`src/rtl/saadi_pkg.sv`:
```
// saadi_pkg: shared FSM encoding, width default, t clamp helper and LFSR taps for the SAADI operand sequencer
package saadi_pkg;
   localparam int N_DEF = 8;
   localparam logic [7:0] LFSR_TAPS_8 = 8'b1011_1000;
   typedef enum logic [1:0] {
      IDLE,
      ISSUE,
      HOLD,
      DONE
   } state_e;
   function automatic int unsigned clamp_t(input int unsigned v, input int unsigned n);
      return v == 0 ? 1 : v >= n ? n - 1 : v;
   endfunction
endpackage

```
`src/rtl/saadi_lfsr.sv`:
```
// saadi_lfsr: N-bit Fibonacci LFSR with synchronous seed load and single-step enable; nxt is the state one step ahead
module saadi_lfsr
   import saadi_pkg::*;
#(
   parameter int N = N_DEF,
   parameter logic [N-1:0] TAPS = N'(LFSR_TAPS_8)
) (
   input  logic         clk,
   input  logic         rst,
   input  logic         load,
   input  logic         step,
   input  logic [N-1:0] seed,
   output logic [N-1:0] nxt
);
   logic [N-1:0] lfsr_q, lfsr_d;
   assign nxt = {lfsr_q[N-2:0], ^(lfsr_q & TAPS)};
   // Seed load wins over stepping so a new sweep always restarts the sequence
   always_comb lfsr_d = load ? seed : step ? nxt : lfsr_q;
   // LFSR state register
   always_ff @(posedge clk) lfsr_q <= rst ? '0 : lfsr_d;
endmodule

```
`src/rtl/saadi_op_sequencer.sv`:
```
// saadi_op_sequencer: sweeps (A,B) operand pairs over a rectangle with valid/ready issue and fixed dwell; SAADI_SEQ_LFSR_EN selects LFSR ordering
module saadi_op_sequencer
   import saadi_pkg::*;
#(
   parameter int N        = N_DEF,
   parameter int HOLD_CYC = 7,
   parameter int A_START  = 1,
   parameter int A_END    = 255,
   parameter int B_START  = 1,
   parameter int B_END    = 255
) (
   input  logic           clk,
   input  logic           reset,
   input  logic           start,
   input  logic [N-1:0]   t_in,
   input  logic           op_ready,
   output logic [N-1:0]   A,
   output logic [N-1:0]   B,
   output logic [N-1:0]   t,
   output logic           op_valid,
   output logic           busy,
   output logic           done,
   output logic [2*N-1:0] pair_cnt
);
   localparam int PW = 2 * N;
   localparam int CW = HOLD_CYC > 1 ? $clog2(HOLD_CYC) : 1;
   localparam logic [N-1:0] AS = N'(A_START);
   localparam logic [N-1:0] AE = N'(A_END);
   localparam logic [N-1:0] BS = N'(B_START);
   localparam logic [N-1:0] BE = N'(B_END);
   state_e state_q, state_d;
   logic [N-1:0] a_q, a_d, b_q, b_d, t_q, t_d, a_nx, b_nx;
   logic [PW-1:0] cnt_q, cnt_d;
   logic [CW-1:0] dw_q, dw_d;
   logic adv, last;
`ifdef SAADI_SEQ_LFSR_EN
   localparam logic [PW-1:0] TOTAL = PW'((A_END - A_START + 1) * (B_END - B_START + 1));
   logic [N-1:0] la_nxt, lb_nxt;
   logic lfsr_ld, lfsr_st;
   assign lfsr_ld = state_q == IDLE && start;
   assign lfsr_st = adv && !last;
   saadi_lfsr #(.N(N)) u_lfsr_a (.clk(clk), .rst(reset), .load(lfsr_ld), .step(lfsr_st), .seed(AS), .nxt(la_nxt));
   saadi_lfsr #(.N(N)) u_lfsr_b (.clk(clk), .rst(reset), .load(lfsr_ld), .step(lfsr_st), .seed(BS), .nxt(lb_nxt));
   assign last = (state_q == ISSUE ? cnt_q + PW'(1) : cnt_q) == TOTAL;
   assign a_nx = la_nxt >= AS && la_nxt <= AE ? la_nxt : AS;
   assign b_nx = lb_nxt >= BS && lb_nxt <= BE ? lb_nxt : BS;
`else
   assign last = a_q == AE && b_q == BE;
   assign a_nx = b_q == BE ? a_q + N'(1) : a_q;
   assign b_nx = b_q == BE ? BS : b_q + N'(1);
`endif
   // Sweep FSM: next state, operand advance, pair counter and dwell countdown
   always_comb begin
      state_d = state_q;
      a_d     = a_q;
      b_d     = b_q;
      t_d     = t_q;
      cnt_d   = cnt_q;
      dw_d    = dw_q;
      adv     = 1'b0;
      case (state_q)
         IDLE: if (start) begin
            state_d = ISSUE;
            t_d     = N'(clamp_t(32'(t_in), N));
            a_d     = AS;
            b_d     = BS;
            cnt_d   = '0;
         end
         ISSUE: if (op_ready) begin
            state_d = HOLD;
            cnt_d   = cnt_q + PW'(1);
            dw_d    = CW'(HOLD_CYC - 1);
            adv     = HOLD_CYC == 1;
         end
         HOLD: begin
            dw_d = dw_q - CW'(1);
            adv  = dw_q == CW'(1);
         end
         default: state_d = IDLE;
      endcase
      if (adv) begin
         state_d = last ? DONE : ISSUE;
         a_d     = last ? a_q : a_nx;
         b_d     = last ? b_q : b_nx;
      end
   end
   // State and datapath registers
   always_ff @(posedge clk) begin
      if (reset) begin
         state_q <= IDLE;
         a_q     <= '0;
         b_q     <= '0;
         t_q     <= '0;
         cnt_q   <= '0;
         dw_q    <= '0;
      end else begin
         state_q <= state_d;
         a_q     <= a_d;
         b_q     <= b_d;
         t_q     <= t_d;
         cnt_q   <= cnt_d;
         dw_q    <= dw_d;
      end
   end
   assign A        = a_q;
   assign B        = b_q;
   assign t        = t_q;
   assign pair_cnt = cnt_q;
   assign op_valid = state_q == ISSUE;
   assign busy     = state_q == ISSUE || state_q == HOLD;
   assign done     = state_q == DONE;
endmodule

```
`config.mk`:
```
export PLATFORM = ihp-sg13g2
export DESIGN_NAME = saadi_op_sequencer
export DESIGN_NICKNAME = d
export VERILOG_FILES = /design/src/rtl/saadi_pkg.sv /design/src/rtl/saadi_lfsr.sv /design/src/rtl/saadi_op_sequencer.sv
export SDC_FILE = /design/constraint.sdc
export NUM_CORES = 1
export LEC_CHECK = 0
export ABC_AREA = 1
export BUFFER_PORTS_ARGS = -buffer_cell sg13g2_buf_4
export CAP_MARGIN = 20
export CORE_UTILIZATION = 45
export CTS_CLUSTER_DIAMETER = 60
export CTS_CLUSTER_SIZE = 5
export DETAILED_ROUTE_END_ITERATION = 10
export PLACE_DENSITY = 0.76
export SLEW_MARGIN = 20
export SYNTH_ARGS = -nofsm -noshare
export SYNTH_HDL_FRONTEND = slang
export SYNTH_HIERARCHICAL = 1
export SYNTH_SLANG_ARGS = --single-unit
```
`constraint.sdc`:
```
create_clock -name clk -period 2 [get_ports clk]
set_clock_uncertainty 0.1 [all_clocks]
set_input_delay 0.4 -clock clk [delete_from_list [all_inputs] [get_ports clk]]
set_output_delay 0.4 -clock clk [all_outputs]
set_load 0.02 [all_outputs]
```
==> results of run 1 <==
==> sequential cells by signal, indices dropped and copies added, names as in the netlist <==
register,cells
dw_q,3
t,3
A,8
state_q,2
B,8
pair_cnt,16
==> metal layers <==
layer / track usage / vias to the layer above / part of all wire
Metal3: 0.0912 / 28 / 0.43
Metal4: 0 / 0 / 0.013
Metal2: 0.164 / 755 / 0.56
Metal5: 0 / - / 0
Metal1: - / 983 / -
==> per-stage QoR <==
| step | instance area, µm² | power (µW) | setup slack [ns] |
|---|---|---|---|
| final | 4770 | 1680 | 0.302 |
| after global routing | 4770 | 1750 | 0.0357 |
| after CTS | 4770 | 1690 | 0.279 |
| after detailed placement | 4640 | 1360 | 0.0695 |
| after global placement | 4640 | 1350 | 0.136 |
| after floorplan | 3940 | 1280 | 0.364 |
==> layout by cell type (no fill, tap or decap), drive strengths merged <==
cell / instances
and3: 1
nand2b: 2
or2: 1
and2: 1
inv: 41
nand4: 2
o21ai: 12
xnor2: 1
nand3b: 1
nand2: 23
nand3: 9
dfrbpq: 40
nor4: 6
tielo: 5
nor2: 41
buf: 65
a21oi: 19
nor3: 33
nor2b: 3
tiehi: 40
==> logic make-up after synthesis <==
logic type      after synthesis  synth area share
simple gates                123             0.293
buf+inv                      50            0.0815
flops                        40             0.540
compound gates               31            0.0775
other cells                   2           0.00400
xor+xnor                      1           0.00400
==> report_power, final <==
part	switching, µW	internal, µW	total (µW)
clock	169	165	333
sequential	25.1	1130	1160
combinational	113	74.3	187
==> worst max-delay path: cells and delay by family, from the launching register on <==
| family | cells | cell delay (ns) |
|---|---|---|
| AND/OR/NAND/NOR | 9 | 1.17 |
| buffers and inverters | 1 | 0.08 |
| flip-flops | 1 | 0.23 |
==> cell type report <==
class                           instances  area, µm²
Fill cell                             435       2990
Multi-Input combinational cell        155       1360
Tie cell                               45        327
Sequential cell                        40       1960
Clock buffer                            9        131
Timing Repair Buffer                   56        762
Inverter                               41        229
==> worst paths after layout <==
| check | start | to | slack, ns | depth (start not counted) |
|---|---|---|---|---|
| max | state_q[0]$_SDFFE_PP0P_ | pair_cnt[14]$_SDFFE_PP0P_ | 0.30 | 10 |
| min | reset | state_q[0]$_SDFFE_PP0P_ | 0.22 | 2 |
| max reg2reg | state_q[0]$_SDFFE_PP0P_ | pair_cnt[14]$_SDFFE_PP0P_ | 0.30 | 10 |
| min reg2reg | A[7]$_SDFFE_PP0P_ | A[7]$_SDFFE_PP0P_ | 0.22 | 2 |
==> impl_metrics.json, run 1 <==
{
  "worstSetupPathType": "flop to flop",
  "dp.cells": 337,
  "design.die.area_um2": 15600,
  "outcome": "finished clean",
  "syn_area_um2": 3630,
  "wl_metal4_um": 83,
  "totalWireLength_um": 6470,
  "powerDensity_nw_per_um2": 352,
  "die_x_um": 125,
  "drive_above_1_share": 0.194,
  "place.gp.congestion": 0.486,
  "io_buffers": 49,
  "grt_pass1_wl_um": 10500,
  "cts_buffers": 9,
  "cts.repair.resized": 0,
  "clkSinkCount": 40,
  "routedWlPerCell_um": 18.7,
  "ys_ff_latch": 40,
  "dpl.hpwl_um": 5370,
  "timing.final.crit_share": 0.849,
  "cts_hold_buffers": 0,
  "cp_max_fo": 6,
  "synthFlopType": "dfrbpq_1",
  "grt_use_total": 0.0614,
  "cp.arrival_ns": 1.71,
  "ys_seq_area_frac": 0.540,
  "start_util": 0.468,
  "clockBufferDepth": 2,
  "grt_start_max_net_pins": 9,
  "syn_inst": 247,
  "cts_tree": "built",
  "die_y_um": 125,
  "postCtsSetupBuffers": 0,
  "area_delta_synth_final_pct": 31.3,
  "whs_ns": 0.221,
  "dr_wl_metal3_um": 2770,
  "htreeDepth": 3,
  "synth_common_cells": "dfrbpq_1 (40), inv_1 (40), nor2_1 (39), nor3_1 (31), nand2_1 (21)",
  "synth_area_leaders": "dfrbpq_1 (54%), nor2_1 (7.8%), nor3_1 (7.7%)",
  "num_rows": 23,
  "viasPerCell": 5.10,
  "crit_chain": "nand3_1, nand2_2, nand3_1, nor3_2, nand3_1, nor4_2, inv_1, nor2b_2, nor2_1, nor2_2",
  "finalMaxSlewViolations": 0,
  "yosysTopAreaCell": "dfrbpq_1",
  "rsz0062_at_grt": "false",
  "wl_metal2_um": 3620,
  "crit_slowest_cell": "dfrbpq_1",
  "insertion_delay_ns": 0.23,
  "ys_warn_count": 3,
  "overflow": 0,
  "grt_antenna_before_repair": 0,
  "ir_drop_mv": 3.48,
  "hold_class": "input port to flop",
  "n_antenna_cell": 0,
  "drv_fanout": 0,
  "firstDrtPassIters": 4,
  "finalNonFillerCells": 346,
  "post-route-util": 0.614,
  "taps": 0,
  "cts_root_buf": "buf_4",
  "worst_slew_pin_slew_ns": 0.285,
  "cp.required_ns": 2.01,
  "crit_path_end_kind": "flop",
  "drv_cap": 0,
  "path_common_cell": "nand3_1",
  "fmax_ghz": 0.589,
  "syn_area_per_cell_um2": 14.7,
  "first_global_vias": 1780,
  "clkTransAtPathRegs_ns": 0.04,
  "critPathLaunchType": "flop",
  "leakagePower_uw": 0.208,
  "drc": 0,
  "nNetsFinal": 360,
  "ys_types": 27,
  "relSlewSlack": 0.886,
  "hold_violations": 0,
  "fin_tns_setup_ns": 0,
  "drtAntennaViolNets": 0,
  "vias": 1766,
  "drtIter0Drc": 72,
  "coreArea_um2": 7760,
  "max_stage_delay_ns": 0.23,
  "period_minus_slack_ns": 1.70,
  "setup_violations": 0,
  "netlist.area_leader.share": 0.540,
  "io_pins": 55
}
No activity file was read; power rests on OpenSTA's default activity.
==> run 2, diff against run 1 <==
Settings changed: ABC_AREA 1 to 0, PLACE_DENSITY 0.76 to 0.74.
Clock period 2 ns to 1.6 ns, I/O delays scaled along.
==> run 2 against run 1 <==
Against the previous run: design area increased by 11%; synthesized area grew 15%; worst hold slack worse by 0.075 ns; synthesized cell count grew 6.1%; critical path type is now flop to output pin; register-to-register slack worse by 0.08 ns; largest power group unchanged; largest cell class unchanged.
==> impl_metrics.json, run 2 <==
{
  "drv_cap": 0,
  "synth.most_common_cell": "nor2_1",
  "cts.repair.resized": 0,
  "grt_antenna_before_repair": 0,
  "cts_tree": "built",
  "setup_violations": 0,
  "drv_fanout": 0,
  "max_stage_delay_ns": 0.26,
  "syn_inst": 262,
  "yosysTopAreaCell": "dfrbpq_1",
  "die_y_um": 131,
  "ys_seq_area_frac": 0.469,
  "insertion_delay_ns": 0.23,
  "synth_area_leaders": "dfrbpq_1 (47%), nor2_1 (8.0%), mux2_1 (6.5%)",
  "io_buffers": 49,
  "dpl_cell_area_um2": 5150,
  "netlist.area_leader.share": 0.469,
  "worst_slew_pin_slew_ns": 0.254,
  "crit_start": "state_q[0]$_SDFFE_PP0P_",
  "synth_common_cells": "nor2_1 (46), dfrbpq_1 (40), and2_1 (16)",
  "yosys-mux-area-fraction": 0.0699,
  "powerDensity_nw_per_um2": 374,
  "ys_types": 36,
  "finalMaxSlewViolations": 0,
  "cp.required_ns": 1.18,
  "ys_warn_count": 3,
  "crit_path_end_kind": "output pin",
  "dr_wl_metal3_um": 3550,
  "r2r_start": "state_q[0]$_SDFFE_PP0P_",
  "place.gp.congestion": 0.518,
  "design.die.area_um2": 17300,
  "synthFlopType": "dfrbpq_1",
  "rrSetupSlack_ns": 0.22,
  "synth_comb_area_leader": "simple AND/OR/NAND/NOR gates",
  "rsz0062_at_grt": "false",
  "crit_slowest_cell": "dfrbpq_1",
  "synth-xor-area-share": 0.0243,
  "ys_ff_latch": 40,
  "layout_commonest_cell": "buf_4",
  "ir_drop_mv": 2.96,
  "clockBufferDepth": 2,
  "coreArea_um2": 9070,
  "overflow": 0,
  "fin_tns_setup_ns": 0,
  "cp.arrival_ns": 1.01,
  "taps": 0,
  "cp_max_fo": 7,
  "firstDrtPassIters": 4,
  "grt_use_total": 0.0632,
  "area_delta_synth_final_pct": 26.5,
  "clkTransAtPathRegs_ns": 0.04,
  "start_util": 0.460,
  "reg2reg_depth": 6,
  "grt_start_max_net_pins": 9,
  "crit_chain": "buf_1, nor2b_1, or2_1, buf_4",
  "syn_area_um2": 4180,
  "worst_r2r_endpoint": "A[5]$_SDFFE_PP0P_",
  "hold_violations": 0,
  "hold_class": "input port to flop",
  "drc": 0,
  "cts_hold_buffers": 0,
  "synth_compound_area_frac": 0.0634,
  "final_cell_mix": "buf_4 (58), nor2_1 (46), dfrbpq_1 (40), tiehi (40)",
  "timing.final.crit_share": 0.892,
  "cts_buffers": 9,
  "die_x_um": 131,
  "nNetsFinal": 378,
  "postCtsSetupBuffers": 0,
  "grt_pass1_wl_um": 12200,
  "syn_area_per_cell_um2": 15.9,
  "relSlewSlack": 0.899,
  "critPathLaunchType": "flop",
  "cts_root_buf": "buf_4",
  "num_rows": 25,
  "largest_reg_flops": 16,
  "period_minus_slack_ns": 1.43,
  "post-route-util": 0.582,
  "totalWireLength_um": 7670,
  "clkSinkCount": 40,
  "routedWlPerCell_um": 21.1,
  "outcome": "finished clean",
  "n_fill_cell": 538,
  "dpl.hpwl_um": 6030,
  "synth-simple-area-share": 0.311,
  "io_pins": 55,
  "timing.critical_path.to": "busy",
  "wl_metal4_um": 165,
  "fmax_ghz": 0.701,
  "htreeDepth": 3,
  "drive_above_1_share": 0.181,
  "viasPerCell": 5.45,
  "drtAntennaViolNets": 0,
  "wl_metal2_um": 3950,
  "leakagePower_uw": 0.254,
  "vias": 1983,
  "first_global_vias": 1954,
  "worstSetupPathType": "flop to output pin",
  "drtIter0Drc": 119,
  "final_cell_area_um2": 5280,
  "n_antenna_cell": 0
}
-- run 2: cell types whose count changed after synthesis, moves of 4 or more --
cell and change:
a21oi_1 -10, and2_1 +15, and4_1 +4, inv_1 -29, mux2_1 +15, nand2_1 -6
nand4_1 +13, nor2_1 +7, nor3_1 -16, xor2_1 +6
-- run 2: routing by layer --
metal	up-vias	part of all wire	GRT usage
Metal1	1092	-	-
Metal2	849	0.51	0.160
Metal3	40	0.46	0.101
Metal4	2	0.022	0
Metal5	-	0.0010	0
-- run 2: cell type report --
cell class,count,area (µm²),area share
flip-flops and latches,40,1960,0.371
multi-input cells,192,1960,0.371
repair buffers,67,846,0.160
tie cells,45,327,0.0618
clock buffers,9,131,0.0247
inverters,11,59.9,0.0113
-- run 2: per-stage QoR --
stage / hold slack [ns] / power [µW] / setup WS [ns] / instances
floorplan: 0.230 / 1510 / 0.356 / 305
global placement: 0.202 / 1560 / 0.223 / 355
detailed placement: 0.203 / 1560 / 0.198 / 355
CTS: 0.134 / 1990 / 0.170 / 364
global route: 0.124 / 2050 / 0.0974 / 364
finish: 0.145 / 1970 / 0.173 / 364
-- run 2: kinds of logic after synthesis --
| logic type | after synthesis |
|---|---|
| xor+xnor | 7 |
| flops | 40 |
| buf+inv | 28 |
| other cells | 2 |
| simple gates | 142 |
| compound gates | 27 |
| mux | 16 |
-- run 2: how the worst min path moves through the flow --
stage / startpoint / endpoint / cells past startpoint / slack (ns)
after floorplan: dw_q[1]$_SDFFE_PP0P_ / dw_q[1]$_SDFFE_PP0P_ / 2 / 0.23
after global placement: A[7]$_SDFFE_PP0P_ / A[7]$_SDFFE_PP0P_ / 2 / 0.20
after detailed placement: A[7]$_SDFFE_PP0P_ / A[7]$_SDFFE_PP0P_ / 2 / 0.20
after CTS: reset / state_q[0]$_SDFFE_PP0P_ / 2 / 0.13
after global routing: reset / state_q[1]$_SDFFE_PP0P_ / 2 / 0.12
final: reset / state_q[0]$_SDFFE_PP0P_ / 2 / 0.15
-- run 2: critical path, delay by kind of cell, from the launching register on --
family | cells | cell delay, ns
AND/OR/NAND/NOR | 2 | 0.28
flip-flops | 1 | 0.26
buffers and inverters | 2 | 0.24
-- run 2: where the power goes --
group / switching [µW] / internal (µW) / total [µW]
Clock: 220 / 206 / 427
Sequential: 15.9 / 1380 / 1390
Combinational: 92.5 / 61.7 / 154
Total: 329 / 1650 / 1970
==> run 3, diff against run 2 <==
Settings changed: PLACE_DENSITY 0.74 to 0.7.
==> run 3 against run 2 <==
Against the previous run: global-route usage about the same; utilization up 0.060 points; critical path type unchanged; maximum frequency down 0.67%; die area unchanged; worst hold slack worse by 0.0034 ns; sequential share of layout area about the same; register-to-register slack better by 0.04 ns; first-iteration DRC count up 5.0%; setup slack worse by 0.0097 ns; count of clock-buffer cells in the layout unchanged; cell count up 0.27%; non-clock buffer count up 1.
==> impl_metrics.json, run 3 (synthesis results as in run 2) <==
{
  "outcome": "finished clean",
  "vias": 2002,
  "largest_reg_flops": 16,
  "drv_fanout": 0,
  "nNetsFinal": 379,
  "timing.final.crit_share": 0.898,
  "reg2reg_depth": 4,
  "first_global_vias": 1891,
  "drc": 0,
  "place.gp.congestion": 0.528,
  "relSlewSlack": 0.896,
  "drv_cap": 0,
  "fin_tns_setup_ns": 0,
  "taps": 0,
  "hp-start": "reset",
  "multi_input_area_um2": 1960,
  "cts_buffers": 9,
  "setup_violations": 0,
  "cp.arrival_ns": 1.02,
  "path_buf_inv": 2,
  "drtAntennaViolNets": 0,
  "cts.repair.resized": 0,
  "design.die.area_um2": 17300,
  "die_y_um": 131,
  "ir_drop_mv": 3.35,
  "cp_top_family": "simple AND/OR/NAND/NOR gates",
  "dr_wl_metal3_um": 3550,
  "die_x_um": 131,
  "crit_path_end_kind": "output pin",
  "pwr-share-comb": 0.078,
  "clockBufferDepth": 2,
  "cp_max_fo": 7,
  "postCtsSetupBuffers": 0,
  "routedWlPerCell_um": 21.2,
  "insertion_delay_ns": 0.23,
  "worst_r2r_endpoint": "A[0]$_SDFFE_PP0P_",
  "totalWireLength_um": 7720,
  "cts_tree": "built",
  "n_antenna_cell": 0,
  "holdPathEnd": "state_q[0]$_SDFFE_PP0P_",
  "layout_commonest_cell": "buf_4",
  "min_path_cells": 2,
  "period_minus_slack_ns": 1.44,
  "drive_above_1_share": 0.178,
  "p_int_uw": 1650,
  "finalNonFillerCells": 365,
  "clkSinkCount": 40,
  "firstDrtPassIters": 4,
  "p_sw_frac": 0.164,
  "seq_power_share": 0.708,
  "n_fill_cell": 523,
  "dp.cells": 356,
  "fmax_ghz": 0.696,
  "powerDensity_nw_per_um2": 372,
  "io_pins": 55,
  "area_delta_synth_final_pct": 26.6,
  "r2r_start": "B[1]$_SDFFE_PP0P_",
  "cts_root_buf": "buf_4",
  "hold_violations": 0,
  "viasPerCell": 5.48,
  "switchingPower_uw": 322,
  "register_area_um2": 1960,
  "clkTransAtPathRegs_ns": 0.04,
  "worstSetupPathType": "flop to output pin",
  "finalMaxSlewViolations": 0,
  "dpl.hpwl_um": 6070,
  "hold_class": "input port to flop",
  "coreArea_um2": 9070,
  "grt_pass1_wl_um": 12300,
  "max_stage_delay_ns": 0.26,
  "io_buffers": 49,
  "critPathLaunchType": "flop",
  "cts_hold_buffers": 0,
  "htreeDepth": 3,
  "rsz0062_at_grt": "false",
  "grt_antenna_before_repair": 0,
  "final_cell_mix": "buf_4 (58), nor2_1 (46), dfrbpq_1 (40), tiehi (40), buf_1 (18)",
  "start_util": 0.460,
  "wl_metal4_um": 173,
  "grt_use_total": 0.0628,
  "leakagePower_uw": 0.258,
  "rrSetupSlack_ns": 0.26,
  "worst_slew_pin_slew_ns": 0.261,
  "grt_start_max_net_pins": 9,
  "num_rows": 25,
  "power.share.clock": 0.214,
  "overflow": 0,
  "cp.required_ns": 1.18,
  "crit_slowest_cell": "dfrbpq_1",
  "drtIter0Drc": 125,
  "wl_metal2_um": 4000,
  "crit_chain": "buf_1, nor2b_1, or2_1, buf_4"
}
[run 3: cell count changes in the layout (fill, tap and decap cells not counted), sizes merged]
| cell | previous run | this run |
|---|---|---|
| buf | 76 | 77 |
[run 3: how the worst max path moves through the flow]
stage / start / endpoint / slack, ns / cells after the start
after global routing: state_q[0]$_SDFFE_PP0P_ / busy / 0.08 / 4
after CTS: state_q[0]$_SDFFE_PP0P_ / busy / 0.15 / 4
after detailed placement: start / pair_cnt[11]$_SDFFE_PP0P_ / 0.16 / 6
after floorplan: A[0]$_SDFFE_PP0P_ / B[3]$_SDFFE_PP0P_ / 0.36 / 4
after global placement: start / pair_cnt[13]$_SDFFE_PP0P_ / 0.20 / 6
final: state_q[0]$_SDFFE_PP0P_ / busy / 0.16 / 4
[run 3: worst register-to-register path: stages, from the launching register on]
cell,delay [ns]
dfrbpq_1,0.24
nand4_1,0.27
nor2_1,0.26
nand3_1,0.17
a221oi_1,0.16
[run 3: final cells by class]
class / count / share of cell area
timing repair buffer: 68 / 0.161
inverter: 11 / 0.0113
clock buffer: 9 / 0.0247
multi-input combinational: 192 / 0.371
sequential: 40 / 0.371
tie: 45 / 0.0618
[run 3: power by group through the flow]
stage | logic (µW) | registers, µW | clock network, µW
CTS | 153 | 1390 | 435
global route | 172 | 1400 | 473
floorplan | 95.2 | 1410 | 0
detailed placement | 152 | 1410 | 0
global placement | 149 | 1410 | 0
finish | 153 | 1390 | 421
[run 3: stage by stage]
step	instance area, µm²	util	hold WS (ns)	power, µW	setup WS (ns)
global placement	5160	0.568	0.202	1560	0.204
detailed placement	5160	0.568	0.202	1560	0.162
CTS	5290	0.583	0.138	1980	0.152
finish	5290	0.583	0.142	1970	0.163
floorplan	4490	-	0.230	1510	0.356
global route	5290	0.583	0.130	2040	0.0781
[run 3: layer usage]
| layer | GRT usage | share of wire | up-vias |
|---|---|---|---|
| Metal2 | 0.159 | 0.52 | 848 |
| Metal1 | - | - | 1105 |
| Metal4 | 0.00109 | 0.022 | 0 |
| Metal3 | 0.0989 | 0.46 | 49 |
| Metal5 | 0 | 0 | - |
